**src/rtl/pcm_to_pdm.sv**
```systemverilog
// PCM-to-PDM transmitter: a small sample FIFO feeds a first-order sigma-delta modulator
// clocked by a divided PDM clock; every frame of SAMPLE_DEC_FACTOR bits carries exactly `sample` ones.
module pcm_to_pdm #(
   parameter int BIT_WIDTH          = 6,
   parameter int PDM_CLK_DEC_FACTOR = 12,
   parameter int SAMPLE_DEC_FACTOR  = 48,
   parameter int FIFO_DEPTH         = 8
) (
   input  logic                        clk,
   input  logic                        rst,
   input  logic                        enable,
   input  logic [BIT_WIDTH-1:0]        s_data,
   input  logic                        s_valid,
   output logic                        s_ready,
   output logic                        pdm_clk,
   output logic                        pdm,
   output logic                        frame_start,
   output logic [$clog2(FIFO_DEPTH):0] fifo_level,
   output logic                        underrun
);

   localparam int PTR_W = $clog2(FIFO_DEPTH);
   localparam int CNT_W = PTR_W + 1;
   localparam int ERR_W = BIT_WIDTH + 1;
   localparam int DIV_W = (PDM_CLK_DEC_FACTOR > 1) ? $clog2(PDM_CLK_DEC_FACTOR) : 1;
   localparam int BIT_W = (SAMPLE_DEC_FACTOR > 1) ? $clog2(SAMPLE_DEC_FACTOR) : 1;

   localparam logic [DIV_W-1:0]     DIV_LAST  = DIV_W'(PDM_CLK_DEC_FACTOR - 1);
   localparam logic [BIT_W-1:0]     BIT_LAST  = BIT_W'(SAMPLE_DEC_FACTOR - 1);
   localparam logic [BIT_WIDTH-1:0] CUR_MAX   = BIT_WIDTH'(SAMPLE_DEC_FACTOR);
   localparam logic [ERR_W-1:0]     ERR_FRAME = ERR_W'(SAMPLE_DEC_FACTOR);
   localparam logic [CNT_W-1:0]     CNT_FULL  = CNT_W'(FIFO_DEPTH);

   logic [BIT_WIDTH-1:0] mem [FIFO_DEPTH];

   logic [DIV_W-1:0]     div_q, div_d;
   logic [BIT_W-1:0]     bit_q, bit_d;
   logic [ERR_W-1:0]     err_q, err_d;
   logic [BIT_WIDTH-1:0] cur_q, cur_d;
   logic [PTR_W-1:0]     wr_ptr_q, wr_ptr_d;
   logic [PTR_W-1:0]     rd_ptr_q, rd_ptr_d;
   logic [CNT_W-1:0]     count_q, count_d;
   logic                 pdm_clk_q, pdm_clk_d;
   logic                 pdm_q, pdm_d;
   logic                 s_ready_q, s_ready_d;
   logic                 frame_start_q, frame_start_d;
   logic                 underrun_q, underrun_d;

   logic                 push, pop, step, frame_step, div_wrap, fifo_empty;
   logic [BIT_WIDTH-1:0] head;
   logic [ERR_W-1:0]     sum;

   always_comb begin
      // NOTE: every signal assigned here gets a default first, so no path can infer a latch.
      div_d         = div_q;
      bit_d         = bit_q;
      err_d         = err_q;
      cur_d         = cur_q;
      wr_ptr_d      = wr_ptr_q;
      rd_ptr_d      = rd_ptr_q;
      pdm_clk_d     = pdm_clk_q;
      pdm_d         = pdm_q;
      frame_start_d = 1'b0;
      underrun_d    = underrun_q;
      sum           = '0;

      push       = s_valid & s_ready_q;
      fifo_empty = (count_q == '0);
      div_wrap   = (div_q == DIV_LAST);
      step       = enable & div_wrap & pdm_clk_q;
      frame_step = step & (bit_q == '0);
      pop        = frame_step & ~fifo_empty;
      head       = mem[rd_ptr_q];

      if (enable) begin
         div_d = div_wrap ? '0 : div_q + DIV_W'(1);
         if (div_wrap) pdm_clk_d = ~pdm_clk_q;
      end else begin
         div_d     = '0;
         bit_d     = '0;
         err_d     = '0;
         pdm_clk_d = 1'b0;
         pdm_d     = 1'b0;
      end

      // The sample loaded at a frame start is already used by that frame's first step.
      if (frame_step) begin
         frame_start_d = 1'b1;
         if (fifo_empty) underrun_d = 1'b1;
         else            cur_d      = (head > CUR_MAX) ? CUR_MAX : head;
      end

      if (step) begin
         sum = err_q + {1'b0, cur_d};
         if (sum >= ERR_FRAME) begin
            pdm_d = 1'b1;
            err_d = sum - ERR_FRAME;
         end else begin
            pdm_d = 1'b0;
            err_d = sum;
         end
         bit_d = (bit_q == BIT_LAST) ? '0 : bit_q + BIT_W'(1);
      end

      if (push) wr_ptr_d = wr_ptr_q + PTR_W'(1);
      if (pop)  rd_ptr_d = rd_ptr_q + PTR_W'(1);
      count_d   = count_q + CNT_W'(push) - CNT_W'(pop);
      s_ready_d = (count_d != CNT_FULL);
   end

   always_ff @(posedge clk) begin
      // NOTE: state updates use non-blocking assignments so every flop samples pre-edge values.
      if (rst) begin
         div_q         <= '0;
         bit_q         <= '0;
         err_q         <= '0;
         cur_q         <= '0;
         wr_ptr_q      <= '0;
         rd_ptr_q      <= '0;
         count_q       <= '0;
         pdm_clk_q     <= 1'b0;
         pdm_q         <= 1'b0;
         s_ready_q     <= 1'b0;
         frame_start_q <= 1'b0;
         underrun_q    <= 1'b0;
      end else begin
         div_q         <= div_d;
         bit_q         <= bit_d;
         err_q         <= err_d;
         cur_q         <= cur_d;
         wr_ptr_q      <= wr_ptr_d;
         rd_ptr_q      <= rd_ptr_d;
         count_q       <= count_d;
         pdm_clk_q     <= pdm_clk_d;
         pdm_q         <= pdm_d;
         s_ready_q     <= s_ready_d;
         frame_start_q <= frame_start_d;
         underrun_q    <= underrun_d;
      end
   end

   // NOTE: the sample storage has no reset; the pointers and count alone decide which entries are valid.
   always_ff @(posedge clk) begin
      if (push) mem[wr_ptr_q] <= s_data;
   end

   assign s_ready     = s_ready_q;
   assign pdm_clk     = pdm_clk_q;
   assign pdm         = pdm_q;
   assign frame_start = frame_start_q;
   assign fifo_level  = count_q;
   assign underrun    = underrun_q;

endmodule

```
**config.mk**
```make
export PLATFORM = asap7
export DESIGN_NAME = pcm_to_pdm
export DESIGN_NICKNAME = d
export VERILOG_FILES = /design/src/rtl/pcm_to_pdm.sv
export SDC_FILE = /design/constraint.sdc
export NUM_CORES = 1
export LEC_CHECK = 0
export ABC_AREA = 1
export ABC_CLOCK_PERIOD_IN_PS = 760
export BUFFER_PORTS_ARGS = -buffer_cell BUFx3_ASAP7_75t_R
export CAP_MARGIN = 10
export CORE_MARGIN = 2.5
export CORE_UTILIZATION = 65
export CORNER = BC
export DETAILED_ROUTE_END_ITERATION = 7
export HOLD_SLACK_MARGIN = 3.0
export PLACE_DENSITY_LB_ADDON = 0.2
export SLEW_MARGIN = 0
export SYNTH_ARGS = -nofsm -noshare
export SYNTH_HDL_FRONTEND = slang
export SYNTH_SLANG_ARGS = --single-unit
export TNS_END_PERCENT = 1
```
**constraint.sdc**
```tcl
# times in ps, capacitances in fF
create_clock -name clk -period 760 [get_ports clk]
set_input_delay 38 -clock clk [delete_from_list [all_inputs] [get_ports clk]]
set_output_delay 38 -clock clk [all_outputs]
set_load 1 [all_outputs]
```
**asap7_excerpts/config.mk**
```make
# Some lines of asap7/config.mk
# The design's config.mk overrides what is set with ?=.
export DONT_USE_CELLS          = *x1p*_ASAP7* *xp*_ASAP7*
export DONT_USE_CELLS          += SDF* ICG*
export IO_PLACER_H             ?= M4
export IO_PLACER_V             ?= M5
export MIN_ROUTING_LAYER       ?= M2
export MIN_CLK_ROUTING_LAYER   ?= M4
export MAX_ROUTING_LAYER       ?= M7
```
**asap7_excerpts/tech.lef**
```lef
# Some lines of asap7/lef/asap7_tech_1x_201209.lef
LAYER M1
  TYPE ROUTING ;
  DIRECTION VERTICAL ;
  PITCH 0.036 ;
  WIDTH 0.018 ;
END M1
LAYER M2
  TYPE ROUTING ;
  DIRECTION HORIZONTAL ;
  WIDTH 0.018 ;
  PITCH 0.045 0.036 ;
END M2
LAYER M3
  TYPE ROUTING ;
  DIRECTION VERTICAL ;
  PITCH 0.036 ;
  WIDTH 0.018 ;
END M3
LAYER M4
  TYPE ROUTING ;
  DIRECTION HORIZONTAL ;
  PITCH 0.048 ;
  WIDTH 0.024 ;
END M4
LAYER M5
  TYPE ROUTING ;
  DIRECTION VERTICAL ;
  PITCH 0.048 ;
  WIDTH 0.024 ;
END M5
LAYER M6
  TYPE ROUTING ;
  DIRECTION HORIZONTAL ;
  PITCH 0.064 ;
  WIDTH 0.032 ;
END M6
LAYER M7
  TYPE ROUTING ;
  DIRECTION VERTICAL ;
  PITCH 0.064 ;
  WIDTH 0.032 ;
  TYPE ROUTING ;
  DIRECTION VERTICAL ;
END M7
# Some lines of asap7/lef/asap7sc7p5t_28_R_1x_220121a.lef
SITE asap7sc7p5t
  CLASS CORE ;
  SIZE 0.054 BY 0.270 ;
END asap7sc7p5t
```
**asap7_excerpts/setRC.tcl**
```tcl
# Some lines of asap7/setRC.tcl
# Resistance in kohm and capacitance in fF, per um of wire. Final timing uses extracted values instead.
set_layer_rc -layer M2 -resistance 4.62311E-02 -capacitance 1.84542E-01
set_layer_rc -layer M3 -resistance 3.63251E-02 -capacitance 1.53955E-01
set_layer_rc -layer M4 -resistance 2.03083E-02 -capacitance 1.89434E-01
set_layer_rc -layer M5 -resistance 1.93005E-02 -capacitance 1.71593E-01
set_layer_rc -layer M6 -resistance 1.18619E-02 -capacitance 1.76146E-01
set_layer_rc -layer M7 -resistance 1.25311E-02 -capacitance 1.47030E-01
set_wire_rc -signal -resistance 3.23151E-02 -capacitance 1.73323E-01
set_wire_rc -clock -resistance 5.13971E-02 -capacitance 1.44549E-01
```
**asap7_excerpts/cells.lib**
```liberty
/* Parts of the Liberty data used for synthesis and timing (excerpt, values as in the source).
   Cells: for some kinds of gate, the type with the most total area after synthesis of run 1. Some
   cells of the worst setup path after layout of run 1 are included. Some of that path's arcs have
   their delay table, in full. All files have the units and conditions of the first. Everything else
   is left out. */
/* asap7/lib/NLDM/asap7sc7p5t_AO_RVT_FF_nldm_211120.lib.gz */
library (asap7sc7p5t_AO_RVT_FF_nldm_211120) {
  delay_model : table_lookup;
  capacitive_load_unit (1,ff);
  leakage_power_unit : "1pW";
  time_unit : "1ps";
  voltage_unit : "1V";
  input_threshold_pct_fall : 50;
  input_threshold_pct_rise : 50;
  nom_temperature : 0;
  nom_voltage : 0.77;
  output_threshold_pct_fall : 50;
  output_threshold_pct_rise : 50;
  slew_lower_threshold_pct_fall : 10;
  slew_lower_threshold_pct_rise : 10;
  slew_upper_threshold_pct_fall : 90;
  slew_upper_threshold_pct_rise : 90;
  operating_conditions (PVT_0P77V_0C) {
    process : 1;
    temperature : 0;
    voltage : 0.77;
  }
  lu_table_template (delay_template_7x7_x1) {
    variable_1 : input_net_transition;
    variable_2 : total_output_net_capacitance;
  }
  cell (AO21x1_ASAP7_75t_R) {
    area : 0.08748;
    leakage_power () {
      value : 82.0151;
    }
    pin (Y) {
      direction : output;
      function : "(A1 * A2) + (B)";
      max_capacitance : 46.08;
    }
    pin (A1) {
      direction : input;
      capacitance : 0.620008;
    }
    pin (A2) {
      direction : input;
      capacitance : 0.634173;
    }
    pin (B) {
      direction : input;
      capacitance : 0.634463;
    }
  }
  cell (AOI21x1_ASAP7_75t_R) {
    area : 0.11664;
    pin (Y) {
      direction : output;
      function : "(!A1 * !B) + (!A2 * !B)";
      max_capacitance : 23.04;
      timing () {
        related_pin : "A2";
        timing_sense : negative_unate;
        timing_type : combinational;
        cell_rise (delay_template_7x7_x1) {
          index_1 ("5, 10, 20, 40, 80, 160, 320");
          index_2 ("0.36, 0.72, 1.44, 2.88, 5.76, 11.52, 23.04");
          values ( \
            "6.61904, 7.57595, 9.43794, 13.1391, 20.4504, 35.0378, 64.2007", \
            "7.76555, 8.77546, 10.6628, 14.3608, 21.6687, 36.3202, 65.4578", \
            "9.39493, 10.5845, 12.7651, 16.7629, 24.143, 38.7732, 67.8957", \
            "11.7534, 13.1869, 15.8286, 20.4805, 28.7235, 43.594, 72.5818", \
            "15.2158, 17.0023, 20.3459, 26.1667, 36.0269, 52.7429, 82.5106", \
            "20.6427, 22.9044, 27.1395, 34.3163, 46.5634, 66.3428, 100.886", \
            "29.273, 32.1719, 37.6842, 47.0505, 62.379, 87.3435, 128.041" \
          );
        }
      }
    }
    pin (A1) {
      direction : input;
      capacitance : 1.23979;
    }
    pin (A2) {
      direction : input;
      capacitance : 1.08977;
    }
    pin (B) {
      direction : input;
      capacitance : 1.24162;
    }
  }
}
/* asap7/lib/NLDM/asap7sc7p5t_OA_RVT_FF_nldm_211120.lib.gz */
library (asap7sc7p5t_OA_RVT_FF_nldm_211120) {
  cell (OAI21x1_ASAP7_75t_R) {
    area : 0.11664;
    leakage_power () {
      value : 91.5746;
    }
    pin (Y) {
      direction : output;
      function : "(!A1 * !A2) + (!B)";
      max_capacitance : 46.08;
    }
    pin (A1) {
      direction : input;
      capacitance : 1.23921;
    }
    pin (A2) {
      direction : input;
      capacitance : 1.07892;
    }
    pin (B) {
      direction : input;
      capacitance : 1.37889;
    }
  }
}
/* asap7/lib/NLDM/asap7sc7p5t_SIMPLE_RVT_FF_nldm_211120.lib.gz */
library (asap7sc7p5t_SIMPLE_RVT_FF_nldm_250407) {
  lu_table_template (delay_template_7x7) {
    variable_1 : input_net_transition;
    variable_2 : total_output_net_capacitance;
  }
  cell (NAND2x1_ASAP7_75t_R) {
    area : 0.08748;
    cell_leakage_power : 73.0228;
    leakage_power () {
      value : 73.0228;
    }
    pin (Y) {
      direction : output;
      function : "(!A) + (!B)";
      max_capacitance : 46.08;
    }
    pin (A) {
      direction : input;
      capacitance : 1.07898;
    }
    pin (B) {
      direction : input;
      capacitance : 1.08055;
    }
  }
  cell (NOR2x1_ASAP7_75t_R) {
    area : 0.08748;
    cell_leakage_power : 45.8729;
    leakage_power () {
      value : 45.8729;
    }
    pin (Y) {
      direction : output;
      function : "(!A * !B)";
      max_capacitance : 46.08;
    }
    pin (A) {
      direction : input;
      capacitance : 1.08944;
    }
    pin (B) {
      direction : input;
      capacitance : 1.10419;
    }
  }
  cell (XOR2x2_ASAP7_75t_R) {
    area : 0.16038;
    pin (Y) {
      direction : output;
      function : "(A * !B) + (!A * B)";
      max_capacitance : 92.16;
      timing () {
        related_pin : "A";
        timing_sense : non_unate;
        timing_type : combinational;
        cell_rise (delay_template_7x7) {
          index_1 ("5, 10, 20, 40, 80, 160, 320");
          index_2 ("1.44, 2.88, 5.76, 11.52, 23.04, 46.08, 92.16");
          values ( \
            "23.4709, 26.0977, 30.5693, 38.6187, 54.0005, 84.4399, 145.205", \
            "24.9618, 27.5928, 32.0635, 40.1134, 55.4939, 85.9426, 146.701", \
            "27.5547, 30.1879, 34.6614, 42.7134, 58.1006, 88.5449, 149.304", \
            "31.3886, 34.001, 38.463, 46.5056, 61.9142, 92.3565, 153.093", \
            "37.0121, 39.6316, 44.0942, 52.1406, 67.5065, 97.9539, 158.701", \
            "45.4209, 48.0438, 52.5235, 60.5976, 75.9754, 106.402, 167.142", \
            "58.165, 60.816, 65.3113, 73.4073, 88.825, 119.302, 180.009" \
          );
        }
      }
    }
    pin (A) {
      direction : input;
      capacitance : 0.995826;
    }
    pin (B) {
      direction : input;
      capacitance : 1.08174;
    }
  }
}
/* asap7/lib/NLDM/asap7sc7p5t_SEQ_RVT_FF_nldm_220123.lib */
library (asap7sc7p5t_SEQ_RVT_FF_nldm_220123) {
  cell (DFFHQNx1_ASAP7_75t_R) {
    area : 0.2916;
    leakage_power () {
      value : 150.698;
    }
    pin (QN) {
      direction : output;
      function : "IQN";
      max_capacitance : 46.08;
    }
    pin (CLK) {
      direction : input;
      capacitance : 0.52201;
    }
    pin (D) {
      direction : input;
      capacitance : 0.62135;
    }
    ff (IQN,IQNN) {
      clocked_on : "CLK";
      next_state : "!D";
    }
  }
}
```
# == Word level (Yosys, flattened, before mapping) ==
# Memories as Yosys holds them, arrays and structs flattened. A register that Yosys moved wholly into a read port is not among the register bits.
# Index checks and enable logic that the tools add are counted.
# op_classes
add_sub_neg,8
n_mul,0
n_div,0
n_lt_le_gt_ge,2
n_eq_ne,4
shifts,0
muxes,17
bitwise,8
n_reduce_logical,5
# op_table
operator,n
6-bit 2-to-1 mux,6
7-bit 2-to-1 mux,3
7-bit by 6-bit adder with 7-bit output,1
"7-bit by 6-bit greater-or-equal comparator with 1-bit output, second input constant",1
"7-bit by 6-bit subtractor with 7-bit output, second input constant",1
"3-bit by 1-bit adder with 3-bit output, second input constant",2
"6-bit by 1-bit adder with 6-bit output, second input constant",1
"6-bit == test, second input constant",1
"6-bit greater-than comparator, second input constant",1
6-bit logical NOT,1
1-bit 2-to-1 mux,6
3-bit 2-to-1 mux,2
1-bit AND,5
4-bit by 1-bit adder with 4-bit output,1
"4-bit by 1-bit adder with 4-bit output, second input constant",1
"4-bit == test, second input constant",1
4-bit logical NOT,1
"4-bit != test, second input constant",1
4-bit by 1-bit subtractor with 4-bit output,1
1-bit NOT,3
3-bit OR reduction,1
"2-bit by 1-bit != test with 1-bit output, second input constant",1
2-bit AND reduction,1
2-bit OR reduction,1
# word_totals
regBits,38
latch_bits,0
mem_bits_rw,48
rom_bits,0
input_bits,10
output_inout_bits,9
wordCells,57
n_memories,1
# mem_list
name,words,width,rd,rd_clocked_by_memory_dff,write_ports,line,text
mem,8,6,1,1,1,34,logic [BIT_WIDTH-1:0] mem [FIFO_DEPTH];

# == Logic depth before layout (Yosys ltp) ==
# Gate-level depths: netlist of run 1.
# depth
word_depth,9
depth_mapped,19
depth_no_buf,18

# == Worst setup path before layout of run 1 ==
# No wires, ideal clock.
# synth_path
path_type,register -> register
from,register (tool-made name)
to,register pdm_q (netlist: pdm)
setup_ps,14.0
arrival_ps,327.4
t_required_ps,746.0
slack_ps,418.6
stages_incl_launch_ff,20
n_path_buf,3
period_less_slack_ps,341.4
cell_sequence,DFFHQNx1 > BUFx6f > BUFx3 > BUFx4f > AOI21x1 > OAI21x1 > AOI21x1 > OAI21x1 > OAI21x1 > NAND2x1 > INVx1 > FAx1 > INVx1 > NAND2x1 > AOI21x1 > XOR2x2 > INVx2 > NOR2x1 > OAI21x1 > AOI21x1
# synth_lines
item,line,text
"end signal, assigned",135,pdm_q <= pdm_d;
"end, declared",44,"logic pdm_q, pdm_d;"

# == The excerpt's cells in the synthesized netlist of run 1 ==
# synth_cells_by_type
lib_cell,n,total_area_um2
DFFHQNx1,89,25.952
NOR2x1,88,7.698
AO21x1,62,5.424
AOI21x1,42,4.899
OAI21x1,39,4.549
NAND2x1,37,3.237
XOR2x2,12,1.925
other types (23),170,14.055
total,539,67.739

# == Worst setup path after layout of run 1, arc by arc ==
# With extracted wires. A load is pins plus wire; the timer also models wire resistance, so a delay can differ from the table's value at that load.
# layout_path_start
path_type,register -> register
launch_clk_at_ps,48.3
# layout_path_arcs
lib_cell,arc,edges,input_wire_delay_ps,in_slew_ps,fanout,output_load_fF,arc_delay_ps
DFFHQNx1,CLK to QN,rise to rise,0.0,31.1,19,26.74,110.7
INVx1,A to Y,rise to fall,2.0,172.9,7,9.92,64.0
AOI21x1,B to Y,fall to rise,0.6,92.1,1,1.54,24.6
OAI21x1,B to Y,rise to fall,0.1,29.6,1,1.18,12.3
AOI21x1,A2 to Y,fall to rise,0.1,22.1,1,1.13,12.1
OAI21x1,A2 to Y,rise to fall,0.1,20.0,1,1.28,9.7
OAI21x1,A1 to Y,fall to rise,0.1,18.0,3,2.44,16.0
NAND2x1,B to Y,rise to fall,0.3,23.1,3,2.45,13.1
INVx1,A to Y,fall to rise,0.2,17.5,1,1.73,11.7
FAx1,CI to CON,rise to fall,0.1,14.9,2,2.09,19.7
INVx1,A to Y,fall to rise,0.1,34.0,3,3.38,21.3
NAND2x1,A to Y,rise to fall,0.2,28.0,2,1.80,11.2
AOI21x1,A2 to Y,fall to rise,0.1,13.7,1,0.98,10.2
XOR2x2,A to Y,rise to rise,0.1,14.5,3,4.25,30.8
INVx2,A to Y,rise to fall,0.3,17.7,3,3.85,10.6
NOR2x1,A to Y,fall to rise,0.3,14.1,2,2.77,14.4
OAI21x1,A2 to Y,rise to fall,0.2,20.4,1,1.15,9.5
AOI21x1,A2 to Y,fall to rise,0.1,17.1,1,0.66,9.9
# layout_capture
arrival_ps,464.8
t_required_ps,798.3
slack_ps,333.5

==> results of run 1 <==
power groups by stage:
stage	Clock [uW]	Combinational [uW]	Sequential (uW)
finish	120	46.1	207
CTS	121	45.5	207
detailed placement	0	45.3	214
global placement	0	44.7	214
global route	127	48.6	208
floorplan	0	39.1	212
cell usage after synthesis:
cell	count
FAx1	2
BUFx6f	2
AO22x1	1
NOR2x1	88
XOR2x2	12
BUFx4f	1
AOI21x1	42
BUFx3	2
INVx1	61
NOR3x1	1
OAI22x1	3
NOR3x2	1
OA21x2	11
AND5x1	1
NAND3x1	5
AO21x1	62
NAND3x2	1
OR2x2	1
NOR2x2	5
BUFx2	13
OR5x1	1
NAND2x2	2
AND3x1	21
NAND2x1	37
AO32x1	1
AND2x2	22
OAI21x1	39
DFFHQNx1	89
OA211x2	5
INVx2	7
flip-flops by register name (all words and copies together) (netlist names), 3 cells and up, named ones only:
signal      count
mem            48
bit_q           6
div_q           4
wr_ptr_q        3
rd_ptr_q        3
cur_q           6
fifo_level      4
err_q           7
cell type report:
| type | count | share of cell area |
|---|---|---|
| clock buffer | 14 | 0.0247 |
| clock inverter | 2 | 0.00201 |
| inverter | 68 | 0.0424 |
| multi-input combinational | 364 | 0.513 |
| sequential | 89 | 0.358 |
| tap | 74 | 0.0298 |
| timing repair buffer | 26 | 0.0300 |
through the flow:
stage                     utilization  cell area, um^2  hold WS (ps)
after detailed placement        0.690             70.0          42.7
final                           0.715             72.5          11.5
after floorplan                     -             67.7          40.6
after global placement          0.690             70.0          42.4
after global routing            0.715             72.5          9.27
after CTS                       0.710             72.0          3.54
tightest hold or removal path, cell delays in order:
cell and delay [ps]:
BUFx3 11, AO21x1 14, AND3x1 11
routing by layer:
metal,global-route usage,share of wire
M3,0.120,0.52
M4,0.0164,0.057
M7,0,0
M6,0,0
M2,0.122,0.39
M5,0.0181,0.027
worst min path at each step:
stage / depth (start not counted) / end / slack [ps]
6_report: 3 / wr_ptr_q[0]$_SDFFE_PP0P_ / 11
3_3_place_gp: 1 / underrun$_SDFFE_PP0P_ / 42
4_1_cts: 2 / s_ready$_SDFF_PP0_ / 4
5_1_grt: 3 / wr_ptr_q[0]$_SDFFE_PP0P_ / 9
2_1_floorplan: 1 / underrun$_SDFFE_PP0P_ / 41
3_5_place_dp: 1 / underrun$_SDFFE_PP0P_ / 43
cells by family (layout without fill, tap and decap cells):
| family | after synthesis | count (layout) | share of synthesized area |
|---|---|---|---|
| simple gates | 186 | 186 | 0.260 |
| flops | 89 | 89 | 0.383 |
| buf+inv | 86 | 110 | 0.0680 |
| compound gates | 164 | 164 | 0.255 |
| fa+ha+maj | 2 | 2 | 0.00603 |
| xor+xnor | 12 | 12 | 0.0284 |
==> results.sh, run 1 <==
export IMPL_finalCritPeriodShare=0.561
export IMPL_hpwl_um=824
export IMPL_grt_pass1_vias=3945
export IMPL_cts_tree="done"
export IMPL_grt_pass1_wl_um=1770
export IMPL_fillers=524
export IMPL_critPathArrivalTime_ps=465
export IMPL_wl_m4_um=61
export IMPL_tns_ps=0
export IMPL_rsz0062_at_grt="no"
export IMPL_cts_resized=0
export IMPL_syn_to_final_growth_pct=6.99
export IMPL_cts_setup_buffers=0
export IMPL_final_antenna_net_count=0
export IMPL_netlist_area_leader_share=0.383
export IMPL_synth_seq_cells=89
export IMPL_dr_wl_m3_um=556
export IMPL_drv_cap=0
export IMPL_worstMarginPinSlew_ps=174
export IMPL_final_min_clock_period_ps=427
export IMPL_p_leak_uw=0.0452
export IMPL_cts_max_level=3
export IMPL_slowest_delay_ps=111
export IMPL_core_area_um2=101
export IMPL_synth_area_leaders="DFFHQNx1 38%, NOR2x1 11%, AO21x1 8.0%"
export IMPL_routedWlPerCell_um=1.68
export IMPL_post_route_drc_count=0
export IMPL_ys_seq_area_frac=0.383
export IMPL_ioPinCount=19
export IMPL_dp_slack_ps=339
export IMPL_clkTransAtPathRegs_ps=31
export IMPL_rows=37
export IMPL_numCtsBuffers=9
export IMPL_nets=570
export IMPL_power_frac_comb=0.124
export IMPL_drv_slew=0
export IMPL_synth_nets=551
export IMPL_numPortBuffers=18
export IMPL_postCtsHoldBufs=0
export IMPL_path_cells="INVx1 > AOI21x1 > OAI21x1 > AOI21x1 > OAI21x1 > OAI21x1 > NAND2x1 > INVx1 > FAx1 > INVx1 > NAND2x1 > AOI21x1 > XOR2x2 > INVx2 > NOR2x1 > OAI21x1 > AOI21x1"
export IMPL_syn_area_per_cell_um2=0.126
export IMPL_most_common_layout_cells="89 x DFFHQNx1, 88 x NOR2x1, 62 x AO21x1"
export IMPL_p_clk_frac=0.321
export IMPL_seqPwrFrac=0.555
export IMPL_ys_warn_count=1
export IMPL_initial_utilization=0.668
export IMPL_dieArea_um2=231
export IMPL_crit_end="pdm$_SDFFE_PP0P_"
export IMPL_dr_pass1_iters=4
export IMPL_setup_ws_ps=333
export IMPL_critical_path_top_delay_family="flip-flops"
export IMPL_final_common_cell="DFFHQNx1"
export IMPL_maxSlewHeadroom=0.457
export IMPL_die_width_um=15.2
export IMPL_num_vias=4221
export IMPL_hold_violations=0
export IMPL_clkLatencyLatePin_ps=50
export IMPL_holdCritPathClass="in -> reg"
export IMPL_synth_cells=539
export IMPL_register_area_um2=26.0
export IMPL_grt_max_degree=40
export IMPL_multi_input_area_um2=37.2
export IMPL_place_gp_congestion=0.574
export IMPL_clock_sinks=89
export IMPL_ys_types=30
export IMPL_clockBufferDepth=2
export IMPL_peakVddDrop_mv=2.34
export IMPL_yosysTopAreaCell="DFFHQNx1"
export IMPL_stdcell_count=637
export IMPL_hp_start="s_valid"
export IMPL_layout_drive_gt1_share=0.194
export IMPL_first_iter_violations=52
export IMPL_setup_viol=0
export IMPL_avgViaCountPerCell=6.63
export IMPL_cp_required_ps=798
export IMPL_power_density_nw_per_um2=5140
export IMPL_cts_root_buf="BUFx2"
export IMPL_routed_wl_um=1070
export IMPL_grt_overflow=0
export IMPL_critical_path_buf_inv_count=4
export IMPL_skew_ps=5.09
export IMPL_cp_slowest_cell="DFFHQNx1"
export IMPL_drt_m2_wl_um=422
export IMPL_worstSetupPathType="reg -> reg"
export IMPL_fp_dieH_um=15.2
export IMPL_mappedNetlistArea_um2=67.7
export IMPL_total_power_uw=372
export IMPL_max_freq_ghz=2.34
export IMPL_diodes=0
export IMPL_reg2reg_depth=17
export IMPL_internal_power_uw=278
export IMPL_crit_path_max_fanout=19
export IMPL_switchingPower_uw=94.5
export IMPL_worst_r2r_setup_slack_ps=333
export IMPL_switching_share=0.254
export IMPL_outcome="completed"
export IMPL_dp_cells=614
export IMPL_critPathLaunchType="flop"
export IMPL_critPathCaptureType="flop"
export IMPL_grt_use_total=0.0571
export IMPL_crit_cells=17
export IMPL_worstReg2RegEnd="pdm$_SDFFE_PP0P_"
(Power assumes the default switching activity.)
==> inputs of run 2 (changes only) <==
--- a/config.mk
+++ b/config.mk
@@ -6,11 +6,11 @@
 export NUM_CORES = 1
 export LEC_CHECK = 0
 export ABC_AREA = 1
-export ABC_CLOCK_PERIOD_IN_PS = 760
+export ABC_CLOCK_PERIOD_IN_PS = 440
 export BUFFER_PORTS_ARGS = -buffer_cell BUFx3_ASAP7_75t_R
 export CAP_MARGIN = 10
 export CORE_MARGIN = 2.5
-export CORE_UTILIZATION = 65
+export CORE_UTILIZATION = 62
 export CORNER = BC
 export DETAILED_ROUTE_END_ITERATION = 7
 export HOLD_SLACK_MARGIN = 3.0
==> constraint.sdc (replaced) <==
# times in ps, capacitances in fF
create_clock -name clk -period 440 [get_ports clk]
set_input_delay 22 -clock clk [delete_from_list [all_inputs] [get_ports clk]]
set_output_delay 22 -clock clk [all_outputs]
set_load 1 [all_outputs]
==> results.sh, run 2 (synthesis results as in run 1) <==
export IMPL_critPathLaunchType="flop"
export IMPL_register_area_um2=26.0
export IMPL_final_core_util=0.710
export IMPL_clkTransAtPathRegs_ps=32
export IMPL_clockBufferDepth=2
export IMPL_routed_wl_um=1120
export IMPL_cts_max_level=3
export IMPL_use_m4=0.0265
export IMPL_use_m3=0.114
export IMPL_seqPwrFrac=0.540
export IMPL_grt_pass1_wl_um=1910
export IMPL_maxSlewHeadroom=0.636
export IMPL_top_usage_layer="M2"
export IMPL_first_iter_violations=77
export IMPL_p_leak_uw=0.0461
export IMPL_slowest_delay_ps=88
export IMPL_regMostFlops="mem"
export IMPL_outcome="completed"
export IMPL_top_regs="mem: 48 flops, err_q: 7 flops"
export IMPL_rsz0062_at_grt="no"
export IMPL_largest_reg_flops=48
export IMPL_cp_required_ps=478
export IMPL_power_frac_comb=0.124
export IMPL_final_antenna_net_count=0
export IMPL_initial_utilization=0.654
export IMPL_core_area_um2=104
export IMPL_switching_share=0.253
export IMPL_clock_sinks=89
export IMPL_critPathArrivalTime_ps=429
export IMPL_multi_input_area_um2=37.2
export IMPL_dp_slack_ps=53.8
export IMPL_layout_drive_gt1_share=0.210
export IMPL_place_gp_congestion=0.559
export IMPL_most_common_layout_cells="89 x DFFHQNx1, 88 x NOR2x1, 62 x AO21x1"
export IMPL_critPathCaptureType="flop"
export IMPL_finalCritPeriodShare=0.890
export IMPL_drv_cap=0
export IMPL_hpwl_um=830
export IMPL_drv_slew=0
export IMPL_avgViaCountPerCell=6.64
export IMPL_worstSetupPathType="reg -> reg"
export IMPL_tns_ps=0
export IMPL_hold_violations=0
export IMPL_final_common_cell="DFFHQNx1"
export IMPL_grt_overflow=0
export IMPL_clkLatencyLatePin_ps=51
export IMPL_grt_max_degree=40
export IMPL_dieArea_um2=239
export IMPL_final_min_clock_period_ps=391
export IMPL_routedWlPerCell_um=1.72
export IMPL_use_m2=0.131
export IMPL_setup_viol=0
export IMPL_die_width_um=15.5
export IMPL_setup_ws_ps=48.5
export IMPL_worstMarginPinSlew_ps=117
export IMPL_cts_tree="done"
export IMPL_num_vias=4312
export IMPL_internal_power_uw=493
export IMPL_fillers=552
export IMPL_path_cells="INVx1 > AOI21x1 > OAI21x1 > AOI21x1 > OAI21x1 > OAI21x1 > NAND2x1 > INVx1 > FAx1 > INVx1 > NAND2x1 > AOI21x1 > XOR2x2 > INVx2 > NOR2x1 > OAI21x1 > AOI21x1"
export IMPL_post_route_drc_count=0
export IMPL_diodes=0
export IMPL_power_density_nw_per_um2=8980
export IMPL_cts_root_buf="BUFx2"
export IMPL_crit_path_max_fanout=13
export IMPL_rows=37
export IMPL_grt_pass1_vias=4179
export IMPL_syn_to_final_growth_pct=8.63
export IMPL_final_area_um2=73.6
export IMPL_cts_resized=0
export IMPL_grt_use_total=0.0583
export IMPL_max_freq_ghz=2.55
export IMPL_dr_pass1_iters=4
export IMPL_numPortBuffers=18
export IMPL_nets=582
export IMPL_ioPinCount=19
export IMPL_p_clk_frac=0.336
export IMPL_peakVddDrop_mv=6.46
export IMPL_fp_dieH_um=15.5
export IMPL_switchingPower_uw=168
export IMPL_placed_area_um2=70.2
export IMPL_skew_ps=5.56
export IMPL_numCtsBuffers=9
export IMPL_cp_slowest_cell="DFFHQNx1"
export IMPL_holdCritPathClass="in -> reg"
export IMPL_hp_start="enable"
run 2: final timing paths:
check | endpoint | slack (ps) | cells after the start
hold / removal | pdm_clk$_SDFFE_PP0P_ | 11 | 5
setup / recovery | pdm$_SDFFE_PP0P_ | 49 | 17
setup reg to reg | pdm$_SDFFE_PP0P_ | 49 | 17
hold reg to reg | underrun$_SDFFE_PP0P_ | 45 | 1
run 2: power by group through the flow:
stage	registers [uW]	logic, uW	clock network [uW]
final	357	82.1	222
after global placement	369	77.3	0
after CTS	357	82.0	222
after floorplan	367	67.5	0
after detailed placement	369	78.2	0
after global routing	358	86.4	231
run 2: layer usage:
| layer | wire length, um | part of all wire |
|---|---|---|
| M2 | 461 | 0.41 |
| M3 | 547 | 0.49 |
| M4 | 86 | 0.077 |
| M5 | 20 | 0.018 |
| M6 | 0 | 0 |
| M7 | 0 | 0 |
run 2: through the flow:
step	power, uW	hold slack [ps]	instances
2_1_floorplan	434	25.6	539
3_3_place_gp	446	41.2	615
3_5_place_dp	447	43.1	615
4_1_cts	661	4.14	648
5_1_grt	675	8.21	649
6_report	661	11.0	649
run 2: what timing repair did:
item / in CTS / in global routing
setup buffers: 0 / 0
hold buffers: 17 / 1
setup endpoints to repair: 0 / 0
hold endpoints to repair: 64 / 1
run 2: area by class of cell:
class                           instances  share of cell area
Clock buffer                           15              0.0269
Inverter                               68              0.0418
Clock inverter                          1             0.00159
Tap cell                               74              0.0293
Multi-Input combinational cell        364               0.505
Timing Repair Buffer                   38              0.0424
Sequential cell                        89               0.353
run 2: critical path: cells and delay by family (launching register included):
kind	cells	cell delay (ps)
adder cells (fa/ha/maj)	1	20
XOR/XNOR	1	31
buffers and inverters	4	97
AO/OA/AOI/OAI	8	102
AND/OR/NAND/NOR	3	38
flip-flops	1	88
==> inputs of run 3 (changes only) <==
--- a/config.mk
+++ b/config.mk
@@ -12,9 +12,10 @@
 export CORE_MARGIN = 2.5
 export CORE_UTILIZATION = 62
 export CORNER = BC
+export CTS_BUF_LIST = BUFx8_ASAP7_75t_R BUFx16f_ASAP7_75t_R
 export DETAILED_ROUTE_END_ITERATION = 7
 export HOLD_SLACK_MARGIN = 3.0
-export PLACE_DENSITY_LB_ADDON = 0.2
+export PLACE_DENSITY = 0.82
 export SLEW_MARGIN = 0
 export SYNTH_ARGS = -nofsm -noshare
 export SYNTH_HDL_FRONTEND = slang
==> results.sh, run 3 (synthesis results as in run 1) <==
export IMPL_outcome="completed"
export IMPL_diodes=0
export IMPL_dr_pass1_iters=3
export IMPL_avgViaCountPerCell=6.76
export IMPL_grt_pass1_wl_um=1870
export IMPL_routedWlPerCell_um=1.75
export IMPL_finalCritPeriodShare=0.875
export IMPL_drv_cap=0
export IMPL_final_core_util=0.709
export IMPL_crit_path_max_fanout=13
export IMPL_dieArea_um2=239
export IMPL_die_width_um=15.5
export IMPL_clockBufferDepth=2
export IMPL_final_common_cell="DFFHQNx1"
export IMPL_initial_utilization=0.654
export IMPL_cp_required_ps=472
export IMPL_cts_setup_buffers=0
export IMPL_cts_resized=0
export IMPL_critPathCaptureType="flop"
export IMPL_cts_root_buf="BUFx8"
export IMPL_num_vias=4327
export IMPL_layout_drive_gt1_share=0.198
export IMPL_tns_ps=0
export IMPL_place_gp_congestion=0.556
export IMPL_clkLatencyLatePin_ps=43
export IMPL_worstSetupPathType="reg -> reg"
export IMPL_most_common_layout_cells="89 x DFFHQNx1, 88 x NOR2x1, 62 x AO21x1"
export IMPL_regMostFlops="mem"
export IMPL_ioPinCount=19
export IMPL_largest_reg_flops=48
export IMPL_nets=573
export IMPL_syn_to_final_growth_pct=8.39
export IMPL_clkTransAtPathRegs_ps=15
export IMPL_fp_dieH_um=15.5
export IMPL_core_area_um2=104
export IMPL_max_freq_ghz=2.60
export IMPL_holdCritPathClass="in -> reg"
export IMPL_routed_wl_um=1120
export IMPL_p_leak_uw=0.0458
export IMPL_cts_max_level=3
export IMPL_grt_pass1_vias=4136
export IMPL_hpwl_um=825
export IMPL_clock_sinks=89
export IMPL_grt_use_total=0.0581
export IMPL_critPathLaunchType="flop"
export IMPL_worstMarginPinSlew_ps=115
export IMPL_numPortBuffers=18
export IMPL_post_route_drc_count=0
export IMPL_hold_ws_ps=8.48
export IMPL_setup_viol=0
export IMPL_drv_slew=0
export IMPL_rows=37
export IMPL_final_antenna_net_count=0
export IMPL_grt_max_degree=23
export IMPL_final_min_clock_period_ps=385
export IMPL_peakVddDrop_mv=4.75
export IMPL_hold_violations=0
export IMPL_power_density_nw_per_um2=9050
export IMPL_cts_tree="done"
export IMPL_top_regs="mem: 48 flops, err_q: 7 flops"
export IMPL_maxSlewHeadroom=0.639
export IMPL_first_iter_violations=70
export IMPL_grt_overflow=0
export IMPL_skew_ps=3.14
export IMPL_rsz0062_at_grt="no"
export IMPL_numCtsBuffers=9
export IMPL_critPathArrivalTime_ps=417
export IMPL_postCtsHoldBufs=7
==> run 3: cell types whose count changed in the layout (fill, tap and decap cells not counted), sizes merged <==
| cell | before | now |
|---|---|---|
| BUF | 53 | 38 |
| INV | 69 | 73 |
| CKINVDC | 0 | 2 |
==> run 3: metrics by stage <==
stage	setup WS [ps]	instances	cell area [um^2]	total power, uW
2_1_floorplan	98.6	539	67.7	434
3_3_place_gp	61.4	616	70.2	446
3_5_place_dp	56.7	616	70.2	447
4_1_cts	56.3	639	73.4	667
5_1_grt	36.3	640	73.4	680
6_report	55.0	640	73.4	664
==> run 3: final timing paths <==
check	from	endpoint	slack (ps)	depth (start not counted)
max	flop	pdm$_SDFFE_PP0P_	55	17
min reg2reg	fifo_level[3]$_SDFF_PP0_	underrun$_SDFFE_PP0P_	43	1
min	rst	s_ready$_SDFF_PP0_	8	3
max reg2reg	flop	pdm$_SDFFE_PP0P_	55	17
==> run 3: critical path: stages (launching register included) <==
cell and delay, ps:
DFFHQNx1 85, INVx1 52, AOI21x1 22, OAI21x1 12
AOI21x1 11, OAI21x1 10, OAI21x1 16, NAND2x1 13
INVx1 12, FAx1 19, INVx1 21, NAND2x1 12
AOI21x1 11, XOR2x2 30, INVx2 10, NOR2x1 14
OAI21x1 10, AOI21x1 10
==> run 3: where the power goes <==
group | switching [uW] | leakage, uW | internal [uW]
logic | 40.2 | 0.0308 | 39.8
registers | 18.9 | 0.0132 | 339
clock network | 122 | 0.00186 | 104
==> run 3: area by class of cell <==
cell class / instances / area, um^2
Multi-Input combinational cell: 364 / 37.2
Clock inverter: 7 / 1.06
Clock buffer: 9 / 1.57
Inverter: 68 / 3.08
Fill cell: 532 / 30.2
Sequential cell: 89 / 26.0
Timing Repair Buffer: 29 / 2.42
Tap cell: 74 / 2.16
==> run 3: per-layer routing <==
| metal | vias to the layer above | routed length, um | part of all wire | GRT usage |
|---|---|---|---|---|
| M1 | 1783 | - | - | - |
| M2 | 2352 | 450 | 0.40 | 0.129 |
| M3 | 168 | 543 | 0.49 | 0.114 |
| M4 | 24 | 100 | 0.089 | 0.0251 |
| M5 | 0 | 25 | 0.022 | 0.0138 |
| M6 | 0 | 0 | 0 | 0 |
| M7 | - | 0 | 0 | 0 |
